[src/rtl/kbd_pkg.sv]
// Shared scan-code constants, decoder state type and event record for the
// keyboard event queue.
//   SC_*        : PS/2 set-2 prefix bytes and the five tracked keycodes
//   dec_state_t : byte-stream decoder states
//   key_event_t : one decoded key event {keycode, make, ext}
//   track_mask  : one-hot position of a tracked key in the held bitmap
package kbd_pkg;

  localparam logic [7:0] SC_EXT   = 8'hE0;
  localparam logic [7:0] SC_BRK   = 8'hF0;
  localparam logic [7:0] SC_PAUSE = 8'hE1;

  localparam logic [7:0] SC_UP    = 8'h75;
  localparam logic [7:0] SC_DOWN  = 8'h72;
  localparam logic [7:0] SC_LEFT  = 8'h6B;
  localparam logic [7:0] SC_RIGHT = 8'h74;
  localparam logic [7:0] SC_SPACE = 8'h29;

  typedef enum logic [2:0] {
    IDLE,
    EXT,
    BRK,
    EXT_BRK,
    SKIP
  } dec_state_t;

  typedef struct packed {
    logic [7:0] keycode;
    logic       make;
    logic       ext;
  } key_event_t;

  // Bit order matches held: {space, right, left, down, up}.
  // Arrows only count with the E0 prefix, space only without it.
  function automatic logic [4:0] track_mask(input logic [7:0] code, input logic ext);
    logic [4:0] m;
    m = '0;
    if (ext) begin
      case (code)
        SC_UP:    m[0] = 1'b1;
        SC_DOWN:  m[1] = 1'b1;
        SC_LEFT:  m[2] = 1'b1;
        SC_RIGHT: m[3] = 1'b1;
        default:  m = '0;
      endcase
    end else if (code == SC_SPACE) begin
      m[4] = 1'b1;
    end
    return m;
  endfunction

endpackage

[src/rtl/key_event_queue_if.sv]
// Key event stream handshake between the queue (master) and the processor
// (slave).
//   ev_valid   : head of queue holds an event
//   ev_ready   : consumer accepts the head this cycle
//   ev_keycode : head keycode
//   ev_make    : head is a make (1) or break (0)
//   ev_ext     : head carried the E0 prefix
interface key_event_queue_if;
  logic       ev_valid;
  logic       ev_ready;
  logic [7:0] ev_keycode;
  logic       ev_make;
  logic       ev_ext;

  modport master (
    output ev_valid,
    output ev_keycode,
    output ev_make,
    output ev_ext,
    input  ev_ready
  );

  modport slave (
    input  ev_valid,
    input  ev_keycode,
    input  ev_make,
    input  ev_ext,
    output ev_ready
  );
endinterface

[src/rtl/key_event_queue_sync_fifo.sv]
// Synchronous FIFO with registered storage and a memory-read head.
//   clk, reset : clock, synchronous active-high reset
//   push       : write wr_data; accepted when not full, or when full and
//                popping in the same cycle
//   pop        : remove head; ignored when empty
//   rd_data    : current head entry
//   full/empty : occupancy flags
//   count      : occupancy, 0..DEPTH
module sync_fifo #(
  parameter int WIDTH = 10,
  parameter int DEPTH = 8
) (
  input  logic                   clk,
  input  logic                   reset,
  input  logic                   push,
  input  logic [WIDTH-1:0]       wr_data,
  input  logic                   pop,
  output logic [WIDTH-1:0]       rd_data,
  output logic                   full,
  output logic                   empty,
  output logic [$clog2(DEPTH):0] count
);

  localparam int AW = $clog2(DEPTH);

  logic [WIDTH-1:0] mem [DEPTH];
  logic [AW-1:0]    wr_ptr;
  logic [AW-1:0]    rd_ptr;
  logic             do_push;
  logic             do_pop;

  assign full    = (count == (AW+1)'(DEPTH));
  assign empty   = (count == '0);
  assign do_pop  = pop && !empty;
  assign do_push = push && (!full || pop);
  assign rd_data = mem[rd_ptr];

  // DEPTH is a power of two, so the pointers wrap by natural overflow.
  always_ff @(posedge clk) begin
    if (reset) begin
      wr_ptr <= '0;
      rd_ptr <= '0;
      count  <= '0;
      for (int unsigned i = 0; i < DEPTH; i++) begin
        mem[i[AW-1:0]] <= '0;
      end
    end else begin
      if (do_push) begin
        mem[wr_ptr] <= wr_data;
        wr_ptr      <= wr_ptr + 1'b1;
      end
      if (do_pop) begin
        rd_ptr <= rd_ptr + 1'b1;
      end
      case ({do_push, do_pop})
        2'b10:   count <= count + 1'b1;
        2'b01:   count <= count - 1'b1;
        default: count <= count;
      endcase
    end
  end

endmodule

[src/rtl/key_event_queue.sv]
// PS/2 scan-code decoder feeding a key event FIFO.
//   clk, reset   : clock, synchronous active-high reset
//   key_en       : one-cycle strobe, key_data valid
//   key_data     : raw scan-code byte
//   ev           : event stream (valid/ready, keycode, make, ext)
//   held         : {space, right, left, down, up} currently pressed
//   count        : FIFO occupancy
//   overflow     : sticky, an event was lost to a full FIFO
//   clr_overflow : clears overflow (an overflow in the same cycle wins)
module key_event_queue
  import kbd_pkg::*;
#(
  parameter int DEPTH           = 8,
  parameter bit SUPPRESS_REPEAT = 1'b1,
  parameter int PAUSE_SKIP      = 7
) (
  input  logic                   clk,
  input  logic                   reset,
  input  logic                   key_en,
  input  logic [7:0]             key_data,
  key_event_queue_if.master      ev,
  output logic [4:0]             held,
  output logic [$clog2(DEPTH):0] count,
  output logic                   overflow,
  input  logic                   clr_overflow
);

  localparam int SKW = (PAUSE_SKIP < 2) ? 1 : $clog2(PAUSE_SKIP + 1);

  dec_state_t     state;
  dec_state_t     state_nxt;
  logic [SKW-1:0] skip_cnt;
  logic [SKW-1:0] skip_nxt;

  logic       emit;
  logic       emit_make;
  logic       emit_ext;
  logic [4:0] mask;
  logic       suppress;
  logic       push;
  logic       pop;
  logic       drop;
  logic       fifo_full;
  logic       fifo_empty;
  key_event_t wr_ev;
  key_event_t head;

  always_ff @(posedge clk) begin
    if (reset) begin
      state    <= IDLE;
      skip_cnt <= '0;
    end else begin
      state    <= state_nxt;
      skip_cnt <= skip_nxt;
    end
  end

  always_comb begin
    state_nxt = state;
    skip_nxt  = skip_cnt;
    emit      = 1'b0;
    emit_make = 1'b0;
    emit_ext  = 1'b0;
    if (key_en) begin
      case (state)
        IDLE: begin
          if (key_data == SC_EXT) begin
            state_nxt = EXT;
          end else if (key_data == SC_BRK) begin
            state_nxt = BRK;
          end else if (key_data == SC_PAUSE) begin
            if (PAUSE_SKIP != 0) begin
              state_nxt = SKIP;
              skip_nxt  = SKW'(PAUSE_SKIP);
            end
          end else begin
            emit      = 1'b1;
            emit_make = 1'b1;
          end
        end
        EXT: begin
          if (key_data == SC_BRK) begin
            state_nxt = EXT_BRK;
          end else if (key_data != SC_EXT) begin
            emit      = 1'b1;
            emit_make = 1'b1;
            emit_ext  = 1'b1;
            state_nxt = IDLE;
          end
        end
        // Any byte after a break prefix is the keycode, prefixes included.
        BRK: begin
          emit      = 1'b1;
          state_nxt = IDLE;
        end
        EXT_BRK: begin
          emit      = 1'b1;
          emit_ext  = 1'b1;
          state_nxt = IDLE;
        end
        SKIP: begin
          skip_nxt = skip_cnt - 1'b1;
          if (skip_cnt == SKW'(1)) begin
            state_nxt = IDLE;
          end
        end
        default: state_nxt = IDLE;
      endcase
    end
  end

  assign mask     = track_mask(key_data, emit_ext);
  assign suppress = SUPPRESS_REPEAT && emit_make && ((mask & held) != '0);
  assign push     = emit && !suppress;
  assign pop      = ev.ev_valid && ev.ev_ready;
  assign drop     = push && fifo_full && !pop;

  assign wr_ev.keycode = key_data;
  assign wr_ev.make    = emit_make;
  assign wr_ev.ext     = emit_ext;

  // held follows every decoded event, even ones suppressed or dropped.
  always_ff @(posedge clk) begin
    if (reset) begin
      held     <= '0;
      overflow <= 1'b0;
    end else begin
      if (emit) begin
        held <= emit_make ? (held | mask) : (held & ~mask);
      end
      if (drop) begin
        overflow <= 1'b1;
      end else if (clr_overflow) begin
        overflow <= 1'b0;
      end
    end
  end

  sync_fifo #(
    .WIDTH ($bits(key_event_t)),
    .DEPTH (DEPTH)
  ) u_fifo (
    .clk     (clk),
    .reset   (reset),
    .push    (push),
    .wr_data (wr_ev),
    .pop     (pop),
    .rd_data (head),
    .full    (fifo_full),
    .empty   (fifo_empty),
    .count   (count)
  );

  assign ev.ev_valid   = !fifo_empty;
  assign ev.ev_keycode = head.keycode;
  assign ev.ev_make    = head.make;
  assign ev.ev_ext     = head.ext;

endmodule
[src/flat_wrapper.sv]
// flat-port wrapper written by rule: the top's interface ports become plain ports
module key_event_queue_flat import kbd_pkg::*;
#(
  parameter int DEPTH           = 8,
  parameter bit SUPPRESS_REPEAT = 1'b1,
  parameter int PAUSE_SKIP      = 7
)
  (clk, reset, key_en, key_data, held, count, overflow, clr_overflow, ev_ev_valid, ev_ev_keycode, ev_ev_make, ev_ev_ext, ev_ev_ready);
  key_event_queue_if ev_i ();
  input  logic clk;
  input  logic reset;
  input  logic key_en;
  input  logic [7:0] key_data;
  output logic [4:0] held;
  output logic [$clog2(DEPTH):0] count;
  output logic overflow;
  input  logic clr_overflow;
  output wire logic [$bits(ev_i.ev_valid)-1:0] ev_ev_valid;
  output wire logic [$bits(ev_i.ev_keycode)-1:0] ev_ev_keycode;
  output wire logic [$bits(ev_i.ev_make)-1:0] ev_ev_make;
  output wire logic [$bits(ev_i.ev_ext)-1:0] ev_ev_ext;
  input wire logic [$bits(ev_i.ev_ready)-1:0] ev_ev_ready;
  assign ev_ev_valid = ev_i.ev_valid;
  assign ev_ev_keycode = ev_i.ev_keycode;
  assign ev_ev_make = ev_i.ev_make;
  assign ev_ev_ext = ev_i.ev_ext;
  assign ev_i.ev_ready = ev_ev_ready;
  key_event_queue #(.DEPTH(DEPTH), .SUPPRESS_REPEAT(SUPPRESS_REPEAT), .PAUSE_SKIP(PAUSE_SKIP)) u_core (.clk(clk), .reset(reset), .key_en(key_en), .key_data(key_data), .ev(ev_i), .held(held), .count(count), .overflow(overflow), .clr_overflow(clr_overflow));
endmodule
[config.mk]
export PLATFORM = asap7
export DESIGN_NAME = key_event_queue_flat
export DESIGN_NICKNAME = d
export VERILOG_FILES = /design/src/rtl/kbd_pkg.sv /design/src/rtl/key_event_queue_if.sv /design/src/rtl/key_event_queue_sync_fifo.sv /design/src/rtl/key_event_queue.sv /design/src/flat_wrapper.sv
export SDC_FILE = /design/constraint.sdc
export NUM_CORES = 1
export LEC_CHECK = 0
export BUFFER_PORTS_ARGS = -buffer_cell BUFx4_ASAP7_75t_R
export CAP_MARGIN = 20
export CORE_MARGIN = 2.5
export CORE_UTILIZATION = 40
export CORNER = BC
export CTS_CLUSTER_DIAMETER = 20
export CTS_CLUSTER_SIZE = 40
export DETAILED_ROUTE_END_ITERATION = 6
export GPL_ROUTABILITY_DRIVEN = 0
export PLACE_DENSITY = 0.71
export SYNTH_ARGS = -nofsm -noshare
export SYNTH_HDL_FRONTEND = slang
export SYNTH_HIERARCHICAL = 1
export SYNTH_MINIMUM_KEEP_SIZE = 0
export SYNTH_SLANG_ARGS = --single-unit
[constraint.sdc]
# times in ps, capacitances in fF
create_clock -name clk -period 385 [get_ports clk]
set_clock_uncertainty 20 [all_clocks]
set_input_delay 77 -clock clk [delete_from_list [all_inputs] [get_ports clk]]
set_output_delay 77 -clock clk [all_outputs]
set_load 2 [all_outputs]
Word level (Yosys, flattened, before mapping)
Memories as Yosys holds them, arrays and structs flattened. A register that Yosys moved wholly into a read port is not among the register bits.
Index checks and enable logic that the tools add are counted.
{"block": "totals", "out_inout_bits": 21, "word_cells": 105, "ram_bits": 80, "input_bits": 13, "n_memories": 1, "register_bits": 22}
{"name": "u_core.u_fifo.mem", "words": 8, "word_bits": 10, "rd": 1, "rd_clocked_by_memory_dff": 1, "write_ports": 8, "line": "key_event_queue_sync_fifo.sv:26", "source": "logic [WIDTH-1:0] mem [DEPTH];"}
{"block": "op_classes", "n_bitwise": 4, "n_mux": 43, "n_eq_ne": 23, "n_reduce_logical": 22, "add_sub_neg": 5}
{"op": "3-bit two-way mux", "count": 12}
{"op": "8-bit by 7-bit == test with 1-bit output (second input constant)", "count": 4}
{"op": "8-bit == test (second input constant)", "count": 3}
{"op": "1-bit two-way mux", "count": 22}
{"op": "5-bit bitwise AND", "count": 2}
{"op": "10-bit two-way mux", "count": 1}
{"op": "10-bit OR reduction", "count": 1}
{"op": "3-bit case mux with 3 select lines", "count": 1}
{"op": "8-bit by 6-bit == test with 1-bit output (second input constant)", "count": 1}
{"op": "8-bit inequality test (second input constant)", "count": 1}
{"op": "4-bit case mux with 2 select lines", "count": 1}
{"op": "1-bit logical AND", "count": 7}
{"op": "3-bit by 1-bit adder with 3-bit output (second input constant)", "count": 2}
{"op": "3-bit by 1-bit == test with 1-bit output (second input constant)", "count": 2}
{"op": "3-bit by 2-bit == test with 1-bit output (second input constant)", "count": 2}
{"op": "3-bit case mux with 2 select lines", "count": 1}
{"op": "2-bit nonzero test", "count": 3}
{"op": "5-bit two-way mux", "count": 1}
{"op": "5-bit inverter", "count": 1}
{"op": "5-bit OR", "count": 1}
{"op": "5-bit AND reduction", "count": 1}
{"op": "5-bit nonzero test", "count": 1}
{"op": "4-bit by 1-bit adder with 4-bit output (second input constant)", "count": 1}
{"op": "4-bit == test (second input constant)", "count": 1}
{"op": "other kinds (18)", "count": 24}

Longest topological paths before layout
Gate-level depths: netlist of run 1.
{"block": "logic_depth", "ltp_word": 17, "depth_mapped": 16}

Modules after synthesis
The synthesis of run 1 kept the hierarchy.
{"mod": "sync_fifo", "area_per_inst_um2": 70.421, "seq_area_each_um2": 27.119, "cells_per_inst": 578, "n_inst": 1}
{"mod": "key_event_queue", "area_per_inst_um2": 13.822, "seq_area_each_um2": 3.499, "cells_per_inst": 124, "n_inst": 1}

Least setup slack after synthesis of run 1
Ideal clock, no wire load.
{"block": "synth_path", "kind": "input to register", "start": "input key_data[3]", "end": "register u_core.u_fifo.count[2]", "path_buffers": 2, "required_time_ps": 350.0, "arrival_time_ps": 354.6, "path_slack_ps": -4.6, "cell_stages": 16, "path_cell_list": "INVx2 AND4x1 AO211x2 AO221x1 BUFx6f INVx3 AND3x1 OR2x2 BUFx8 OR3x4 INVx1 FAx1 INVx1 OR4x1 OA211x2 AO21x2"}
{"block": "synth_via", "word_cells_on_any_way": 37, "classes_between": "eq/ne: 11; mux: 19; bitwise: 1; reduce/logical: 6"}
{"item": "from (decl)", "line": "flat_wrapper.sv:13", "source": "input logic [7:0] key_data;"}
{"item": "8-bit == test", "line": "key_event_queue.sv:71", "source": "end else if (key_data == SC_PAUSE) begin"}
{"item": "1-bit two-way mux", "line": "key_event_queue.sv:71"}
{"item": "1-bit two-way mux", "line": "key_event_queue.sv:69", "source": "end else if (key_data == SC_BRK) begin"}
{"item": "1-bit two-way mux", "line": "key_event_queue.sv:67", "source": "if (key_data == SC_EXT) begin"}
{"item": "1-bit case mux with 2 select lines *", "line": "key_event_queue.sv:65", "source": "case (state)"}
{"item": "1-bit two-way mux *", "line": "key_event_queue.sv:64", "source": "if (key_en) begin"}
{"item": "via u_core.emit_make", "line": "key_event_queue.sv:36", "source": "logic emit_make;"}
{"item": "1-bit logical AND *", "line": "key_event_queue.sv:113", "source": "assign suppress = SUPPRESS_REPEAT && emit_make && ((mask & held) != '0);"}
{"item": "1-bit zero test *", "line": "key_event_queue.sv:114", "source": "assign push = emit && !suppress;"}
{"item": "1-bit logical AND *", "line": "key_event_queue.sv:114"}
{"item": "via u_core.push", "line": "key_event_queue.sv:40", "source": "logic push;"}
{"item": "1-bit logical AND *", "line": "key_event_queue_sync_fifo.sv:35", "source": "assign do_push = push && (!full || pop);"}
{"item": "2-bit by 1-bit == test with 1-bit output or 2-bit == test (tied branches)", "line": "key_event_queue_sync_fifo.sv:55", "source": "case ({do_push, do_pop})"}
{"item": "4-bit case mux with 2 select lines or 2-bit nonzero test (tied branches)"}
{"item": "to (signal assigned)", "line": "key_event_queue_sync_fifo.sv:56", "source": "2'b10: count <= count + 1'b1;"}
{"item": "to (signal assigned)", "line": "key_event_queue_sync_fifo.sv:57", "source": "2'b01: count <= count - 1'b1;"}
{"item": "to (signal assigned)", "line": "key_event_queue_sync_fifo.sv:58", "source": "default: count <= count;"}
{"item": "to (decl)", "line": "key_event_queue_sync_fifo.sv:21", "source": "output logic [$clog2(DEPTH):0] count"}
The timed path passes the listed nets; every way through them passes the cells marked *.
A chain may end at the register's enable or synchronous reset.

==> results of run 1 <==
[cell type report]
class                      instances  area, sq um  area share
multi-input combinational        458        45.30      0.4874
clock buffer                      13        2.100     0.02259
timing repair buffer              70        6.780     0.07294
tap                              106        3.091     0.03325
clock inverter                     3       0.9914     0.01067
inverter                          89        4.068     0.04376
sequential                       105        30.62      0.3294
[routing by layer]
layer,vias to the layer above,global-route usage,part of all wire
M1,2482,-,-
M2,3417,0.1374,0.42
M3,316,0.1061,0.46
M4,17,0.02152,0.099
M5,0,0.01016,0.013
M6,0,0,0
M7,-,0,0
[where the power goes]
| part | internal [mW] | switching, mW |
|---|---|---|
| clock network | 0.154 | 0.154 |
| logic | 0.154 | 0.157 |
| registers | 0.435 | 0.0283 |
| total | 0.743 | 0.339 |
[per-stage QoR]
stage	worst slack (ps)	std cells
2_1_floorplan	0.9310	702
3_3_place_gp	6.123	828
3_5_place_dp	5.421	828
4_1_cts	31.00	844
5_1_grt	20.00	844
6_report	30.99	844
[sequential cells by signal (all words and copies together), names as in the netlist, named ones only]
register              flops
u_core/u_fifo/wr_ptr      3
u_core/u_fifo/rd_ptr      3
u_core/held               5
u_core/state              3
u_core/overflow           1
u_core/skip_cnt           3
u_core/u_fifo/mem        80
u_core/u_fifo/count       4
[cells in the mapped netlist (all sizes together)]
master  instances  area [sq um]
AND3           48         4.199
AO22           11         1.443
OA31            1        0.2187
OA211          61         7.115
AO211           1        0.2333
OA22            1        0.1458
AO31            1        0.2333
NAND3           2        0.4520
OA33            1        0.1458
INV            89         3.995
BUF            50         4.330
OA222           1        0.1750
OR3            17         1.575
OR5             2        0.2333
NOR2           75         6.561
OAI22           1        0.1458
OAI21           7        0.8165
AND4           19         1.954
OR4            16         1.662
NAND2          48         4.257
AND2            8        0.6998
OR2             8        0.6998
AO221           1        0.1458
FA              1        0.2041
AO21           98         8.588
OA21           17         1.735
XOR2            2        0.3208
AND5            6        0.8748
AOI21           4        0.4666
DFFHQN        105         30.62
[worst max-delay path: cells and delay by family (launching register included)]
family                 cells  cell delay (ps)
DFF                        1               65
AOI/OAI and AO/OA          2               42
buffers and inverters      2               58
and+or+nand+nor            2               30
[worst paths after layout]
kind | depth (start not counted) | start | slack (ps) | endpoint
setup / recovery | 6 | register | 31 | ev_ev_keycode[6]
setup reg to reg | 11 | u_core/state[2] | 41 | u_core/u_fifo/mem[4][4]
hold / removal | 1 | u_core/held[2] | 20 | u_core/held[2]
hold reg to reg | 1 | u_core/held[2] | 20 | u_core/held[2]
[kinds of logic after synthesis]
kind of cell / count (synthesis) / share of synthesized area
adder cells (fa/ha/maj): 1 / 0.002423
buffers and inverters: 139 / 0.09882
AO/OA/AOI/OAI: 206 / 0.2565
flip-flops: 105 / 0.3634
XOR/XNOR: 2 / 0.003808
AND/OR/NAND/NOR: 249 / 0.2750
==> impl_metrics.sql, run 1 <==
INSERT INTO impl_metrics (metric_group, metric, value, unit) VALUES
('cells_and_area', 'antennaDiodeCount', '0', ''),
('floorplanning', 'core', '207.1', 'sq um'),
('setup_path', 'worst_setup_path_end_kind', 'primary output', ''),
('placed_design', 'place.detailed.hpwl', '1.306', 'mm'),
('cts', 'clock_latency', '50', 'ps'),
('detailed_routing', 'detailroute.via_count', '6232', ''),
('power_and_ir_drop', 'power.leakage', '63.66', 'nW'),
('setup_path', 'crit_path_cell_trace', 'BUFx3, NAND2x1, OA211x2, OR3x1, OA21x2, BUFx4', ''),
('placed_design', 'detailed_place.area', '89.86', 'sq um'),
('timing', 'maxSlewHeadroom', '0.5744', ''),
('detailed_routing', 'route.m3.wl', '849', 'um'),
('cts', 'cts_made_buffers', '9', ''),
('outcome', 'outcome', 'finished clean', ''),
('yosys', 'avgSynthCellArea', '0.1200', 'sq um'),
('detailed_routing', 'final_antenna_net_count', '0', ''),
('cts', 'ctsHtreeMaxLevel', '3', ''),
('floorplanning', 'floorplan.die.height', '19.51', 'um'),
('yosys', 'synth-warning-count', '34', ''),
('detailed_routing', 'wl_m4', '182', 'um'),
('cts', 'cts_repair_resize_count', '0', ''),
('cells_and_area', 'layout.cell_area.non_filler', '92.95', 'sq um'),
('floorplanning', 'die_width', '19.51', 'um'),
('timing', 'fmaxAchievable', '2825', 'MHz'),
('detailed_routing', 'detail_route.iter0.violations', '163', ''),
('cells_and_area', 'utilization_after_layout', '0.4488', ''),
('floorplanning', 'ioPinCount', '34', ''),
('cts', 'cts_tree', 'built', ''),
('setup_path', 'worst_ep_arrival_time', '257', 'ps'),
('timing', 'finalSetupViolations', '0', ''),
('setup_path', 'crit_path_top_delay_cell', 'DFFHQNx1', ''),
('grt', 'gr-usage-all-layers', '0.05660', ''),
('power_and_ir_drop', 'max-vdd-ir-drop', '4620', 'uV'),
('timing', 'finalMaxSlewViolations', '0', ''),
('timing', 'timing_hold_violations_final', '0', ''),
('detailed_routing', 'avgRoutedWirePerCell', '2.169', 'um'),
('floorplanning', 'core.rowCount', '53', ''),
('timing', 'final.min_clock_period', '354.0', 'ps'),
('cells_and_area', 'area_growth', '10.33', '%'),
('worst_hold_path', 'worst_hold_path_type', 'reg2reg', ''),
('detailed_routing', 'dr.pass1.iters', '4', ''),
('yosys', 'syn-num-nets', '716', ''),
('detailed_routing', 'drt-total-wl', '1.831', 'mm'),
('run', 'maxcap_viol_count', '0', ''),
('detailed_routing', 'route.layer.m2.wl', '774', 'um'),
('setup_path', 'worstSetupStartpointType', 'register', ''),
('setup_path', 'critical_path_peak_fanout', '24', ''),
('cells_and_area', 'fill_cells', '1048', ''),
('grt', 'grt_max_degree', '45', ''),
('yosys', 'postSynthRegisterBits', '105', ''),
('cells_and_area', 'share_of_post_route_cells_with_drive_strength_above_1', '0.2778', ''),
('yosys', 'netlist_area_before_placement', '84.24', 'sq um'),
('cts', 'post-cts-setup-buffers', '0', ''),
('grt', 'grt_first_pass_wirelength', '2.843', 'mm'),
('cts', 'cts_num_sinks', '105', ''),
('power_and_ir_drop', 'powerDensity', '11650', 'nW/um^2'),
('grt', 'globalRoute.totalOverflow', '0', ''),
('cells_and_area', 'num-nets-final', '747', ''),
('yosys', 'post_synthesis_cell_type_count', '43', ''),
('floorplanning', 'initial_utilization', '0.4068', ''),
('timing', 'worstMarginPinSlew', '136.2', 'ps'),
('timing', 'setup_repair_after_global_routing_missed_its_margin', 'no', ''),
('detailed_routing', 'via_per_inst', '7.384', ''),
('setup_path', 'crit_path_max_incr_delay', '65', 'ps'),
('yosys', 'netlist_instances', '702', ''),
('timing', 'min_period_over_period', '0.9195', ''),
('cells_and_area', 'most-common-layout-cells', 'DFFHQNx1 (105), AO21x1 (97), INVx1 (81)', ''),
('cts', 'cts_buffer_depth', '2', ''),
('cts', 'quantity_of_hold_fixing_buffers_added_after_cts', '0', ''),
('setup_path', 'timing_worst_setup_path_type', 'reg2out', ''),
('timing', 'final_tns_setup', '0', 'ps'),
('timing', 'whs', '20.42', 'ps'),
('cells_and_area', 'layout_commonest_cell', 'DFFHQNx1', ''),
('grt', 'first_global_vias', '5503', ''),
('placed_design', 'place.port_buffers', '33', ''),
('cts', 'clk_transition_reported_paths', '23', 'ps'),
('setup_path', 'cp_data_required_time', '288', 'ps'),
('power_and_ir_drop', 'total_power', '1.083', 'mW'),
('floorplanning', 'floorplan.die_area', '380.7', 'sq um'),
('yosys', 'synth.yosys.seq_area_share', '0.3634', ''),
('cts', 'clockRootBuffer', 'BUFx4', ''),
('detailed_routing', 'post_route_drc', '0', '');
Note: power is estimated with default switching activity, not from simulation.
==> run 2, diff against run 1 <==
- PLACE_DENSITY: 0.71 -> default
- PLACE_DENSITY_LB_ADDON: default -> 0.3
==> impl_metrics.sql, run 2 (synthesis results as in run 1) <==
INSERT INTO impl_metrics (metric_group, metric, value, unit) VALUES
('detailed_routing', 'final_antenna_net_count', '0', ''),
('cells_and_area', 'num-nets-final', '746', ''),
('timing', 'final.min_clock_period', '358.0', 'ps'),
('cells_and_area', 'antennaDiodeCount', '0', ''),
('setup_path', 'critical_path_peak_fanout', '51', ''),
('power_and_ir_drop', 'power.leakage', '63.21', 'nW'),
('power_and_ir_drop', 'switching_power_summed_over_all_nets', '327.1', 'uW'),
('floorplanning', 'initial_utilization', '0.4068', ''),
('grt', 'grt_max_degree', '52', ''),
('cells_and_area', 'share_of_post_route_cells_with_drive_strength_above_1', '0.2772', ''),
('detailed_routing', 'route.m3.wl', '887', 'um'),
('cts', 'clock_latency', '50', 'ps'),
('floorplanning', 'floorplan.die_area', '380.7', 'sq um'),
('cells_and_area', 'layout.cells.non_filler', '842', ''),
('cts', 'cts_num_sinks', '105', ''),
('detailed_routing', 'detail_route.iter0.violations', '105', ''),
('cts', 'cts_made_buffers', '9', ''),
('timing', 'maxSlewHeadroom', '0.5393', ''),
('worst_hold_path', 'worst_hold_path_type', 'reg2reg', ''),
('detailed_routing', 'detailroute.via_count', '6389', ''),
('cells_and_area', 'most-common-layout-cells', 'DFFHQNx1 (104), AO21x1 (97), INVx1 (81)', ''),
('setup_path', 'worstSetupStartpointType', 'register', ''),
('cells_and_area', 'largest_registers', 'u_core/u_fifo/mem (80), u_core/held (5), u_core/u_fifo/count (4)', ''),
('detailed_routing', 'highest-signal-layer', 'M5', ''),
('timing', 'fmaxAchievable', '2794', 'MHz'),
('timing', 'finalMaxSlewViolations', '0', ''),
('cts', 'clk_transition_reported_paths', '22', 'ps'),
('cts', 'post-cts-setup-buffers', '0', ''),
('power_and_ir_drop', 'powerDensity', '11200', 'nW/um^2'),
('cells_and_area', 'largest_register_ff_count', '80', ''),
('power_and_ir_drop', 'intPower', '699.8', 'uW'),
('setup_path', 'r2r-start', 'u_core/state[2]', ''),
('worst_hold_path', 'worstHoldStart', 'u_core/held[2]', ''),
('floorplanning', 'floorplan.die.height', '19.51', 'um'),
('timing', 'final_tns_setup', '0', 'ps'),
('power_and_ir_drop', 'max-vdd-ir-drop', '3065', 'uV'),
('placed_design', 'place.port_buffers', '33', ''),
('timing', 'finalSetupViolations', '0', ''),
('floorplanning', 'core.rowCount', '53', ''),
('timing', 'timing_hold_violations_final', '0', ''),
('detailed_routing', 'route.layer.m2.wl', '809', 'um'),
('grt', 'first_global_vias', '5658', ''),
('grt', 'grt_first_pass_wirelength', '2.982', 'mm'),
('cells_and_area', 'largest-register', 'u_core/u_fifo/mem', ''),
('detailed_routing', 'wl_m4', '187', 'um'),
('setup_path', 'timing_worst_setup_path_type', 'reg2out', ''),
('cts', 'ctsHtreeMaxLevel', '3', ''),
('grt', 'gr-usage-all-layers', '0.05961', ''),
('setup_path', 'cp_data_required_time', '288', 'ps'),
('cts', 'clockRootBuffer', 'BUFx4', ''),
('timing', 'setup_repair_after_global_routing_missed_its_margin', 'no', ''),
('timing', 'min_period_over_period', '0.9298', ''),
('detailed_routing', 'drt-total-wl', '1.923', 'mm'),
('placed_design', 'placed_cells_incl_taps', '827', ''),
('floorplanning', 'ioPinCount', '34', ''),
('power_and_ir_drop', 'comb_power_share', '0.315', ''),
('cts', 'cts_tree', 'built', ''),
('detailed_routing', 'avgRoutedWirePerCell', '2.284', 'um'),
('run', 'maxcap_viol_count', '0', ''),
('cts', 'cts_buffer_depth', '2', ''),
('detailed_routing', 'via_per_inst', '7.588', ''),
('floorplanning', 'die_width', '19.51', 'um'),
('power_and_ir_drop', 'p_sw_frac', '0.3185', ''),
('cts', 'quantity_of_hold_fixing_buffers_added_after_cts', '0', ''),
('cells_and_area', 'layout_commonest_cell', 'DFFHQNx1', ''),
('grt', 'globalRoute.totalOverflow', '0', ''),
('cells_and_area', 'area_growth', '8.810', '%'),
('power_and_ir_drop', 'power.share.clock', '0.239', ''),
('outcome', 'outcome', 'finished clean', ''),
('setup_path', 'worst_ep_arrival_time', '261', 'ps'),
('detailed_routing', 'post_route_drc', '0', ''),
('setup_path', 'worst_setup_path_end_kind', 'primary output', ''),
('detailed_routing', 'dr.pass1.iters', '4', ''),
('placed_design', 'place.detailed.hpwl', '1.329', 'mm'),
('timing', 'worstMarginPinSlew', '147.4', 'ps'),
('power_and_ir_drop', 'pwr-share-seq', '0.445', ''),
('floorplanning', 'core', '207.1', 'sq um');
[run 2: cell types whose count changed in the layout (fill, tap and decap cells not counted), sizes merged]
cell,delta
CKINVDC,-3
INV,+1
[run 2: layout make-up]
class	count	area, sq um
Tap cell	106	3.091
Clock buffer	14	1.691
Clock inverter	1	0.07290
Fill cell	1031	115.4
Timing Repair Buffer	69	6.809
Inverter	89	4.068
Multi-Input combinational cell	458	45.30
Sequential cell	105	30.63
[run 2: power by group through the flow]
stage	logic (mW)	registers (mW)	clock network (mW)
global placement	0.318	0.474	0
CTS	0.321	0.457	0.246
detailed placement	0.320	0.474	0
global route	0.337	0.459	0.258
floorplan	0.260	0.466	0
finish	0.324	0.457	0.246
[run 2: metal layers]
layer / GRT usage / vias to the layer above
M1: - / 2478
M3: 0.1123 / 403
M4: 0.01778 / 26
M2: 0.1444 / 3482
M7: 0 / -
M6: 0 / 0
M5: 0.01513 / 0
[run 2: repair_timing]
item                                   in CTS  in global routing
resized for setup                           0                  1
endpoints found under the hold margin       0                  0
setup endpoints to repair                   0                 10
[run 2: final timing paths]
check / slack, ps / depth (start not counted) / endpoint
max reg2reg: 38 / 12 / u_core/u_fifo/mem[4][4]
min reg2reg: 20 / 1 / u_core/held[2]
max: 27 / 6 / ev_ev_keycode[3]
min: 20 / 1 / u_core/held[2]
[run 2: critical path, stage by stage, from the launching register on]
cell and delay [ps]:
DFFHQNx1 41, BUFx6f 21, INVx1 36, OA211x2 40, AO21x1 18, OA21x2 19
BUFx4 20
[run 2: metrics by stage]
step | power, mW | cell area, sq um | worst slack [ps] | hold slack [ps] | utilization
5_1_grt | 1.053 | 91.66 | 15.58 | 21.81 | 0.4426
3_5_place_dp | 0.7947 | 89.89 | 1.814 | 19.72 | 0.4340
2_1_floorplan | 0.7253 | 84.35 | 0.9310 | 17.08 | -
4_1_cts | 1.025 | 91.65 | 6.934 | 20.57 | 0.4426
3_3_place_gp | 0.7915 | 89.89 | 5.629 | 19.93 | 0.4340
6_report | 1.027 | 91.66 | 27.03 | 20.41 | 0.4426
